**src/rtl/error_ek_pkg.sv**
```systemverilog
// Shared definitions for the error stage that feeds the integral-term block:
// default widths and latencies, FSM state encoding and a counter sizing helper.
package error_ek_pkg;

    // Signed sample width shared with the ADC interface and the ik block.
    localparam int N_DEF       = 18;

    // Default strobe latencies, counted in clock edges after the capture edge.
    // They line up with the three register stages inside ik.
    localparam int LAT_EN1_DEF = 2;
    localparam int LAT_EN2_DEF = 3;

    // IDLE waits for a sample, ESPERA walks through the strobe sequence.
    typedef enum logic {
        IDLE   = 1'b0,
        ESPERA = 1'b1
    } estado_t;

    // The sequence counter must reach LAT_EN2+1 without wrapping.
    function automatic int cnt_width(input int lat_en2);
        return $clog2(lat_en2 + 2);
    endfunction

endpackage

```
**src/rtl/error_ek_restador.sv**
```systemverilog
// Saturating signed subtractor: diferencia = clamp(a - b) to the N-bit range.
module restador_saturado
    import error_ek_pkg::*;
#(
    parameter int N = N_DEF
) (
    input  logic [N-1:0] a,
    input  logic [N-1:0] b,
    output logic [N-1:0] diferencia,
    output logic         sat
);

    logic [N:0]   dif_ext;
    logic [N-1:0] valor_max;
    logic [N-1:0] valor_min;

    // Subtract with one guard bit; a mismatch between the top two bits means
    // the exact result does not fit in N bits, so clamp toward its sign.
    always_comb begin
        dif_ext    = {a[N-1], a} - {b[N-1], b};
        valor_max  = {1'b0, {(N-1){1'b1}}};
        valor_min  = {1'b1, {(N-1){1'b0}}};
        diferencia = dif_ext[N-1:0];
        sat        = 1'b0;
        if (dif_ext[N] != dif_ext[N-1]) begin
            sat        = 1'b1;
            diferencia = dif_ext[N] ? valor_min : valor_max;
        end
    end

endmodule

```
**src/rtl/error_ek.sv**
```systemverilog
// Error stage ahead of the integral-term block: captures ek = ref - y on each
// accepted ADC sample, holds it steady and fires en1/en2 at fixed latencies so
// that ik accumulates exactly once per sample.
module error_ek
    import error_ek_pkg::*;
#(
    parameter int N       = N_DEF,
    parameter int LAT_EN1 = LAT_EN1_DEF,
    parameter int LAT_EN2 = LAT_EN2_DEF
) (
    input  logic         clk,
    // Active-low: 0 holds the block in reset.
    input  logic         reset,
    input  logic         habilitar,
    input  logic         adc_valido,
    input  logic [N-1:0] adc_dato,
    // Setpoint; "ref" is a reserved word in SystemVerilog, hence the suffix.
    input  logic [N-1:0] ref_i,
    output logic [N-1:0] ek,
    output logic         ek_valido,
    output logic         en1,
    output logic         en2,
    output logic         ocupado,
    output logic         sat,
    output logic         overrun
);

    localparam int            CW      = cnt_width(LAT_EN2);
    localparam logic [CW-1:0] CNT_UNO = CW'(1);
    localparam logic [CW-1:0] CNT_EN1 = CW'(LAT_EN1);
    localparam logic [CW-1:0] CNT_EN2 = CW'(LAT_EN2);
    localparam logic [CW-1:0] CNT_FIN = CW'(LAT_EN2 + 1);

    estado_t       estado_q, estado_d;
    logic [CW-1:0] cnt_q, cnt_d;

    logic [N-1:0]  ek_q, ek_d;
    logic          sat_q, sat_d;
    logic          ek_valido_q, ek_valido_d;
    logic          en1_q, en1_d;
    logic          en2_q, en2_d;
    logic          ocupado_q, ocupado_d;
    logic          overrun_q, overrun_d;

    logic [N-1:0]  diferencia;
    logic          dif_sat;

    logic          fin_secuencia;
    logic          captura;
    logic          descarte;

    restador_saturado #(
        .N(N)
    ) u_restador (
        .a         (ref_i),
        .b         (adc_dato),
        .diferencia(diferencia),
        .sat       (dif_sat)
    );

    // Classify this edge: end of a sequence, an accepted sample, or a sample
    // that arrives too early and must be dropped. A sample on the closing edge
    // of a sequence is accepted, giving back-to-back operation.
    always_comb begin
        fin_secuencia = (estado_q == ESPERA) && (cnt_q == CNT_FIN);
        captura       = habilitar && adc_valido &&
                        ((estado_q == IDLE) || fin_secuencia);
        descarte      = habilitar && adc_valido && !captura;
    end

    // State and sequence counter; reset aborts any sequence in flight.
    always_ff @(posedge clk or negedge reset) begin
        if (!reset) begin
            estado_q <= IDLE;
            cnt_q    <= '0;
        end else begin
            estado_q <= estado_d;
            cnt_q    <= cnt_d;
        end
    end

    // Next state: disabling wins over everything, then a capture restarts
    // the count at 1, otherwise ESPERA counts up until the closing edge.
    always_comb begin
        estado_d = estado_q;
        cnt_d    = cnt_q;
        if (!habilitar) begin
            estado_d = IDLE;
            cnt_d    = '0;
        end else if (captura) begin
            estado_d = ESPERA;
            cnt_d    = CNT_UNO;
        end else if (fin_secuencia) begin
            estado_d = IDLE;
            cnt_d    = '0;
        end else if (estado_q == ESPERA) begin
            cnt_d    = cnt_q + CNT_UNO;
        end
    end

    // Output next-values: ek/sat hold until the next capture, strobes are
    // single-cycle decodes of the counter, overrun is sticky until disabled.
    always_comb begin
        ek_d        = ek_q;
        sat_d       = sat_q;
        ek_valido_d = 1'b0;
        en1_d       = 1'b0;
        en2_d       = 1'b0;
        ocupado_d   = (estado_d == ESPERA);
        overrun_d   = overrun_q;
        if (!habilitar) begin
            ek_d      = '0;
            sat_d     = 1'b0;
            overrun_d = 1'b0;
        end else begin
            if (captura) begin
                ek_d        = diferencia;
                sat_d       = dif_sat;
                ek_valido_d = 1'b1;
            end
            if (descarte) begin
                overrun_d = 1'b1;
            end
            if (estado_q == ESPERA) begin
                en1_d = (cnt_q == CNT_EN1);
                en2_d = (cnt_q == CNT_EN2);
            end
        end
    end

    // Output registers; everything visible to ik comes straight from a flop.
    always_ff @(posedge clk or negedge reset) begin
        if (!reset) begin
            ek_q        <= '0;
            sat_q       <= 1'b0;
            ek_valido_q <= 1'b0;
            en1_q       <= 1'b0;
            en2_q       <= 1'b0;
            ocupado_q   <= 1'b0;
            overrun_q   <= 1'b0;
        end else begin
            ek_q        <= ek_d;
            sat_q       <= sat_d;
            ek_valido_q <= ek_valido_d;
            en1_q       <= en1_d;
            en2_q       <= en2_d;
            ocupado_q   <= ocupado_d;
            overrun_q   <= overrun_d;
        end
    end

    assign ek        = ek_q;
    assign sat       = sat_q;
    assign ek_valido = ek_valido_q;
    assign en1       = en1_q;
    assign en2       = en2_q;
    assign ocupado   = ocupado_q;
    assign overrun   = overrun_q;

endmodule

```
**config.mk**
```make
export PLATFORM = asap7
export DESIGN_NAME = error_ek
export DESIGN_NICKNAME = d
export VERILOG_FILES = /design/src/rtl/error_ek_pkg.sv /design/src/rtl/error_ek_restador.sv /design/src/rtl/error_ek.sv
export SDC_FILE = /design/constraint.sdc
export NUM_CORES = 1
export LEC_CHECK = 0
export BUFFER_PORTS_ARGS = -buffer_cell BUFx2_ASAP7_75t_R
export CAP_MARGIN = 25
export CELL_PAD_IN_SITES_DETAIL_PLACEMENT = 0
export CELL_PAD_IN_SITES_GLOBAL_PLACEMENT = 2
export CORE_MARGIN = 1.5
export CORE_UTILIZATION = 39
export CORNER = BC
export DETAILED_ROUTE_END_ITERATION = 12
export PLACE_DENSITY_LB_ADDON = 0.1
export SYNTH_ARGS = -nofsm -noshare
export SYNTH_HDL_FRONTEND = slang
export SYNTH_SLANG_ARGS = --single-unit
```
**constraint.sdc**
```tcl
# times in ps, capacitances in fF
create_clock -name clk -period 720 [get_ports clk]
set_input_delay 36 -clock clk [delete_from_list [all_inputs] [get_ports clk]]
set_output_delay 36 -clock clk [all_outputs]
set_load 5 [all_outputs]
```
==> impl_metrics.toml, run 1 <==
[worst_setup_path]
arrival_ps = 399
startpoint_type = "primary input"
worstPathRequired_ps = 756
cp-end-kind = "flip-flop"
timing.rr.start = "cnt_q[0]"
reg2reg_depth = 7
path_class = "primary input to flip-flop"
rr_endpoint = "ek[15]"
path_max_fanout = 17
r2r_slack_ps = 479
critPathLaunch = "ref_i[7]"

[clocking]
clock_sinks = 27
cts_tree = "done"
hold_buffers = 0
clockRootBuffer = "BUFx2"
ctsResizeCount = 0
clkTransAtPathRegs_ps = 32
cts_setup_buffers = 0
cts_max_level = 1
insertion_delay_ps = 38
cts_buffers = 3
cts_buffer_depth = 2

[floorplanning]
core_area_um2 = 95.5
die_h_um = 12.8
rows = 36
dieArea_um2 = 165
top_level_ports = 64
die_w_um = 12.8
start_util_pct = 39.5

[yosys]
synth_seq_area_share_pct = 27.1
syn_area_um2 = 37.8
ys_seq_elements = 27
netlist_instances = 286
synthDistinctLibCells = 44
avgSynthCellArea_um2 = 0.132
yosysWarningCount = 1
synthArstFlopShare_pct = 100
synth-main-ff-cell = "DFFASRHQNx1"

[power_and_ir_drop]
p_leak_nw = 24.5
finalPower_mw = 0.172
combPwrFrac_pct = 56.6
peakVddDrop_v = 0.000896
p_seq_share_pct = 29.3
pwr_density_cell_mw_per_mm2 = 3810
switching_share_pct = 41.4
pwr-share-clk_pct = 14.1
power_report.internal_total_mw = 0.101
power_switching_mw = 0.0713

[timing]
skew_ps = 3.37
timing.fmax_mhz = 2760
setup_slack_ps = 357
rsz0062_at_grt = "no"
tns_ps = 0
slew-limit-headroom_pct = 69.7
fin_crit_ps = 363
finalSetupViolCount = 0
worst_slew_pin_slew_ps = 96.9
timing_hold_violations_final = 0
period_share_pct = 50.4
slew_viol_final = 0

[drt]
drt_pass1_iterations = 4
num_vias = 2696
drc = 0
drtAntennaViolNets = 0
drtIter0Drc = 39
finalWirelength_um = 764
post_drt_wl_per_cell_um = 1.73
viasPerCell = 6.10

[global_routing]
grt_overflow_total = 0
grt_pass1_vias = 2615
grt_first_pass_wirelength_um = 1240
grtUsageTotal_pct = 5.72
grt_max_degree = 28

[finish]
n_antenna_cell = 0
final_cell_mix = "BUFx2 (67), INVx1 (54), DFFASRHQNx1 (27), TIEHIx1 (27), XNOR2x2 (20)"
final_nets = 413
fin_util_pct = 47.3
fill_cells = 570
synthToLayoutAreaGrowth_pct = 19.6
drive_gt1_share_pct = 44.1
layout_commonest_cell = "BUFx2"

[placed_design]
dp_hpwl_um = 655
pre_cts_ws_ps = 316
io_buffers = 63
gp_congestion = 0.514

[job]
cap_violations = 0

[outcome]
status = "finished clean"

[worst_hold_path]
hold_class = "primary input to async pin"
worst max-delay path, cell delays in order:
cell	delay, ps
BUFx2	14
INVx1	13
OR3x1	25
OA211x2	28
OA211x2	24
AO21x1	19
OA21x2	19
FAx1	80
OA211x2	46
AND2x2	31
AND4x1	19
OR3x1	20
OR3x2	24
cell type report:
class / count / area (µm²) / area share (%)
well taps: 72 / 2.10 / 4.65
flip-flops and latches: 27 / 10.2 / 22.7
repair buffers: 63 / 4.59 / 10.2
inverters: 55 / 2.42 / 5.36
clock buffers: 4 / 0.292 / 0.646
multi-input cells: 194 / 24.3 / 53.9
tie cells: 27 / 1.18 / 2.62
flip-flops by register name, indices dropped and copies added, names as in the netlist:
| signal | cells |
|---|---|
| overrun | 1 |
| sat | 1 |
| en1 | 1 |
| ek_valido | 1 |
| cnt_q | 3 |
| en2 | 1 |
| ek | 18 |
| ocupado | 1 |
power groups by stage:
stage | logic [mW] | registers, mW | clock network, mW
floorplan | 0.0782 | 0.0502 | 0
global placement | 0.0982 | 0.0517 | 0
detailed placement | 0.0983 | 0.0517 | 0
CTS | 0.0985 | 0.0505 | 0.0246
global route | 0.102 | 0.0508 | 0.0258
finish | 0.0974 | 0.0504 | 0.0242
synth_stat cells, types with 2 or more instances:
master	count	area (µm²)
OAI21x1	5	0.583
XOR2x2	9	1.44
OA21x2	9	0.919
AND2x2	15	1.31
FAx1	2	0.408
XNOR2x1	2	0.350
AO211x2	4	0.933
OR4x1	2	0.204
DFFASRHQNx1	27	10.2
OR3x1	7	0.612
NAND2x1	18	1.57
AND3x1	7	0.612
OA211x2	8	0.933
NOR2x1	8	0.700
AO21x1	16	1.40
AO32x1	3	0.350
AOI211x1	2	0.350
MAJx2	11	1.44
BUFx2	8	0.583
INVx1	54	2.36
OA31x2	4	0.875
AO31x2	4	0.933
AO221x1	13	1.90
NOR3x1	2	0.321
AOI21x1	2	0.233
XNOR2x2	20	3.21
OR2x2	3	0.262
AND4x1	5	0.510
how the worst max path moves through the flow:
stage                         to  slack (ps)  cells after the start
after global placement    ek[15]         323                     13
after detailed placement  ek[15]         316                     13
after floorplan           ek[13]         370                     13
after global routing      ek[15]         346                     13
final                     ek[15]         357                     13
after CTS                 ek[15]         359                     13
cell families after synthesis:
group | count (synthesis) | share of synthesized area (%)
xor gates and xnor gates | 32 | 13.7
and+or+nand+nor | 75 | 19.3
adders and majority gates | 13 | 4.90
DFF | 27 | 27.1
other | 1 | 0.116
AOI/OAI and AO/OA | 74 | 26.6
buffers and inverters | 64 | 8.34
through the flow:
| step | hold WS (ps) | cell area (µm²) | instances |
|---|---|---|---|
| finish | 6.67 | 45.2 | 442 |
| global route | 7.65 | 45.2 | 442 |
| CTS | 8.08 | 45.2 | 442 |
| detailed placement | 45.9 | 44.9 | 438 |
| global placement | 46.8 | 44.9 | 438 |
| floorplan | 19.1 | 38.9 | 312 |
routing by layer:
| metal | GRT usage, % | routed length [µm] |
|---|---|---|
| M7 | 0 | 0 |
| M6 | 0 | 0 |
| M5 | 1.88 | 32 |
| M4 | 1.44 | 50 |
| M3 | 11.5 | 367 |
| M2 | 12.9 | 313 |
Note: power is estimated with default switching activity, not from simulation.
==> run 2: changes to the inputs <==
- CORE_UTILIZATION: 39 -> 36
- clock period: 720 -> 350 ps (I/O delays scaled with it)
==> run 2 against run 1 <==
Against the previous run:
- via count up 4.3%
- setup slack got worse by 290 ps
- first-iteration DRC count is 72% higher
- global-route usage decreased by 0.28 points
- sequential share of layout area fell by 0.35 points
- clock-buffer cell count unchanged
- combinational power up 110%
- sequential power is 110% higher
- flip-flop and latch count unchanged
- critical path type unchanged
- highest routed layer unchanged
==> impl_metrics.toml, run 2 (synthesized netlist as in run 1, its figures left out) <==
[floorplanning]
dieArea_um2 = 175
rows = 37
top_level_ports = 64
die_h_um = 13.2
start_util_pct = 37.0
die_w_um = 13.2
core_area_um2 = 102

[worst_setup_path]
cp-end-kind = "flip-flop"
timing.rr.start = "cnt_q[0]"
cp_num_buf_inv = 1
critPathMostFrequentCell = "OA211x2"
startpoint_type = "primary input"
path_class = "primary input to flip-flop"
slowest_delay_ps = 39
rr_endpoint = "ek[15]"
critPathSlowestCell = "FAx1"
path_max_fanout = 5
r2r_slack_ps = 124
arrival_ps = 318
critPathLaunch = "adc_dato[7]"
reg2reg_depth = 7
worstPathCellList = "BUFx2, XNOR2x2, NAND2x1, OA211x2, OA211x2, AO21x1, OA21x2, FAx1, OA211x2, NAND2x1, AO211x2, AOI211x1, AO21x1, OR2x2"
crit_family = "compound AO/OA/AOI/OAI gates"
worstPathRequired_ps = 387

[timing]
timing.fmax_mhz = 3560
timing_hold_violations_final = 0
worst_slew_pin_slew_ps = 83.3
tns_ps = 0
slew-limit-headroom_pct = 74.0
skew_ps = 2.77
period_share_pct = 80.2
slew_viol_final = 0
finalSetupViolCount = 0
fin_crit_ps = 281
rsz0062_at_grt = "no"

[drt]
drtIter0Drc = 67
drc = 0
viasPerCell = 6.22
wl_m3_um = 376
route.m4.wl_um = 52
wl_m2_um = 330
drtAntennaViolNets = 0
post_drt_wl_per_cell_um = 1.75
num_vias = 2812
drt_pass1_iterations = 4
finalWirelength_um = 791

[placed_design]
io_buffers = 63
dp_hpwl_um = 673
gp_congestion = 0.514

[global_routing]
grtUsageTotal_pct = 5.44
grt_pass1_vias = 2598
grt_max_degree = 27
grt_overflow_total = 0
grt_first_pass_wirelength_um = 1290

[power_and_ir_drop]
p_leak_nw = 25.0
finalPower_mw = 0.358
peakVddDrop_v = 0.00257
pwr_density_cell_mw_per_mm2 = 7820

[clocking]
cts_tree = "done"
clock_sinks = 27
clockRootBuffer = "BUFx2"
cts_max_level = 1
clkTransAtPathRegs_ps = 32
cts_buffers = 3
cts_buffer_depth = 2
ctsResizeCount = 0
insertion_delay_ps = 37

[worst_hold_path]
hold_path.startpoint = "habilitar"
worstHoldEndpoint = "en1"
holdPathStages = 2
hold_class = "primary input to flip-flop"

[finish]
synthToLayoutAreaGrowth_pct = 21.4
final_cell_mix = "BUFx2 (71), INVx1 (54), DFFASRHQNx1 (27), TIEHIx1 (27), XNOR2x2 (20)"
largest_reg_flops = 18
layout_commonest_cell = "BUFx2"
n_antenna_cell = 0
drive_gt1_share_pct = 45.2
final_nets = 421

[job]
cap_violations = 0

[outcome]
status = "finished clean"
==> run 2: worst register-to-register path: cells and delay by family, from the launching register on <==
family	cells	stage delay (ps)
AO/OA/AOI/OAI	2	52
buffers and inverters	1	12
flip-flops	1	73
AND/OR/NAND/NOR	4	90
==> run 2: cell type report <==
| cell class | instances | area [µm²] |
|---|---|---|
| Clock buffer | 4 | 0.292 |
| Timing Repair Buffer | 71 | 5.23 |
| Tie cell | 27 | 1.18 |
| Fill cell | 601 | 56.1 |
| Tap cell | 74 | 2.16 |
| Multi-Input combinational cell | 194 | 24.3 |
| Inverter | 55 | 2.42 |
| Sequential cell | 27 | 10.2 |
==> run 2: what timing repair did <==
item / in CTS / in global routing
endpoints found under the hold margin: 28 / 0
setup buffers: 0 / 0
hold buffers: 4 / 0
==> run 2: worst max-delay path by stage <==
stage                     slack (ps)      to  cells after the start
final                             69  ek[13]                     14
after floorplan                   19  ek[13]                     13
after CTS                         72  ek[13]                     14
after detailed placement          30  ek[13]                     14
after global placement            36  ek[13]                     14
after global routing              64  ek[13]                     14
==> run 2: where the power goes <==
group / internal, mW / leakage [nW] / total, mW / switching [mW]
sequential: 0.0968 / 2.86 / 0.104 / 0.00688
combinational: 0.0977 / 21.9 / 0.205 / 0.107
clock: 0.0154 / 0.174 / 0.0501 / 0.0346
total: 0.210 / 25.0 / 0.358 / 0.148
==> run 2: per-layer routing <==
| metal | up-vias | global-route usage [%] | part of all wire, % |
|---|---|---|---|
| M4 | 36 | 1.11 | 6.6 |
| M7 | - | 0 | 0 |
| M6 | 0 | 0 | 0 |
| M5 | 0 | 1.83 | 4.0 |
| M1 | 1131 | - | - |
| M3 | 126 | 10.6 | 48 |
| M2 | 1519 | 12.9 | 42 |
==> run 2: per-stage QoR <==
| stage | instance area, µm² | utilization (%) | hold WS, ps | worst slack (ps) | cells |
|---|---|---|---|---|---|
| global route | 45.9 | 45.0 | 4.15 | 63.9 | 452 |
| floorplan | 38.9 | - | 0.597 | 18.7 | 312 |
| CTS | 45.9 | 45.0 | 3.89 | 71.6 | 452 |
| finish | 45.9 | 45.0 | 4.91 | 69.4 | 452 |
| global placement | 45.3 | 44.4 | 33.5 | 35.8 | 444 |
| detailed placement | 45.3 | 44.4 | 33.8 | 29.9 | 444 |
==> run 3: changes to the inputs <==
- clock period: 350 -> 260 ps (I/O delays scaled with it)
==> run 3 against run 2 <==
Against the previous run:
- hold slack got worse by 0.49 ps
- register-to-register slack got worse by 84 ps
- the run now ends with negative setup slack unresolved
- highest routed layer unchanged
- design area rose by 14%
- clock skew rose by 0.32 ps
- cell count rose by 15%
- die area did not move
- first-iteration DRC count fell by 3.0%
- via count rose by 9.6%
- critical path depth did not move
==> impl_metrics.toml, run 3 (synthesized netlist as in run 1, its figures left out) <==
[worst_hold_path]
hold_class = "primary input to async pin"

[finish]
largest_reg_flops = 18
drive_gt1_share_pct = 54.2
multiInputGateArea_um2 = 24.5
final_nets = 488
synthToLayoutAreaGrowth_pct = 39.0
fin_util_pct = 51.5
fill_cells = 566
regArea_um2 = 10.2
n_antenna_cell = 0
layout_commonest_cell = "BUFx3"
final_cell_mix = "BUFx3 (68), BUFx2 (67), INVx1 (52), DFFASRHQNx1 (27), TIEHIx1 (27)"

[timing]
finalSetupViolCount = 1
skew_ps = 3.09
timing.fmax_mhz = 3820
timing_hold_violations_final = 0
slew_viol_final = 0
fin_crit_ps = 262
setup_slack_ps = -1.81
period_share_pct = 101
rsz0062_at_grt = "yes"
worst_slew_pin_slew_ps = 87.5
slew-limit-headroom_pct = 72.7

[worst_setup_path]
startpoint_type = "primary input"
reg2reg_depth = 8
critPathSlowestCell = "FAx1"
cp_num_buf_inv = 1
timing.rr.start = "cnt_q[2]"
r2r_slack_ps = 40
worstPathRequired_ps = 297
crit_family = "compound AO/OA/AOI/OAI gates"
rr_endpoint = "ek[12]"
worstPathCellList = "BUFx12f, XNOR2x2, NAND2x1, OA211x2, OA211x2, AO21x1, OA21x2, FAx1, OA211x2, NAND2x2, AO211x2, AOI211x1, AO21x1, OR2x2"
path_max_fanout = 4
cp-end-kind = "flip-flop"
slowest_delay_ps = 40
arrival_ps = 299
path_class = "primary input to flip-flop"
critPathMostFrequentCell = "OA211x2"

[global_routing]
grtUsageTotal_pct = 5.64
grt_pass1_vias = 2780
grt_first_pass_wirelength_um = 1360
grt_overflow_total = 0
grt_max_degree = 28

[clocking]
cts_tree = "done"
clockRootBuffer = "BUFx2"
insertion_delay_ps = 38
clock_sinks = 27
clkTransAtPathRegs_ps = 34
cts_buffer_depth = 2
cts_buffers = 3
cts_max_level = 1

[drt]
drtIter0Drc = 65
route.m4.wl_um = 52
drc = 0
viasPerCell = 5.94
finalWirelength_um = 819
post_drt_wl_per_cell_um = 1.58
wl_m3_um = 378
wl_m2_um = 354
drtAntennaViolNets = 0
drt_pass1_iterations = 3
num_vias = 3082

[job]
cap_violations = 0

[outcome]
status = "finished, violations left"
violations = "negative setup slack"

[floorplanning]
start_util_pct = 37.0
core_area_um2 = 102
top_level_ports = 64
dieArea_um2 = 175
die_w_um = 13.2
die_h_um = 13.2
rows = 37

[placed_design]
dp_hpwl_um = 718
io_buffers = 63
gp_congestion = 0.528

[power_and_ir_drop]
p_leak_nw = 30.8
finalPower_mw = 0.529
peakVddDrop_v = 0.00388
pwr_density_cell_mw_per_mm2 = 10100
## run 3: cell types whose count changed in the layout (fill, tap and decap cells not counted), sizes merged
cell  before  now
BUF       75  141
INV       55   56
## run 3: timing repair
action                                  CTS  global route
setup buffers                             0             3
endpoints found under the setup margin    0            12
hold endpoints to repair                 31             0
hold buffers                              5             0
resized for setup                         0            13
## run 3: layout make-up
type | instances | share of cell area [%]
tap | 74 | 4.11
clock inverter | 1 | 0.167
sequential | 27 | 19.5
clock buffer | 3 | 0.417
timing repair buffer | 138 | 22.3
tie | 27 | 2.25
inverter | 55 | 4.67
multi-input combinational | 194 | 46.6
## run 3: worst max-delay path by stage
stage	from	endpoint	slack, ps	cells after the start
global route	adc_dato[7]	ek[13]	-8	14
CTS	adc_dato[8]	ek[13]	0.2	14
global placement	adc_dato[8]	ek[13]	-35	14
floorplan	ref_i[7]	ek[13]	-57	13
detailed placement	adc_dato[8]	ek[13]	-42	14
finish	adc_dato[7]	ek[13]	-2	14
## run 3: worst register-to-register path, stage delays in order (launching register included)
cell and delay (ps):
DFFASRHQNx1 59, INVx1 20, AO31x2 29, NAND3x2 15, INVx2 13, AND3x1 26
BUFx6f 17, AO21x1 13, AO31x2 18
## run 3: metrics by stage
| stage | area [µm²] | setup TNS (ps) | hold WS [ps] | worst slack (ps) | cells |
|---|---|---|---|---|---|
| after floorplan | 39.1 | -688 | -3.90 | -56.7 | 312 |
| after global placement | 51.0 | -451 | 29.2 | -35.4 | 507 |
| after detailed placement | 51.0 | -537 | 28.8 | -42.1 | 507 |
| after CTS | 51.7 | 0 | 5.69 | 0.241 | 516 |
| after global routing | 52.5 | -12.5 | 6.67 | -8.35 | 519 |
| final | 52.5 | -1.81 | 4.42 | -1.81 | 519 |
## run 3: power breakdown
group | switching [mW] | internal, mW | leakage [nW]
combinational | 0.156 | 0.168 | 27.7
clock | 0.0506 | 0.0187 | 0.196
sequential | 0.00614 | 0.130 | 2.86
total | 0.213 | 0.317 | 30.8
## run 3: layer usage
layer / share of wire (%) / GRT usage [%]
M7: 0 / 0
M6: 0 / 0
M5: 4.2 / 1.88
M4: 6.3 / 1.05
M3: 46 / 10.4
M2: 43 / 14.3
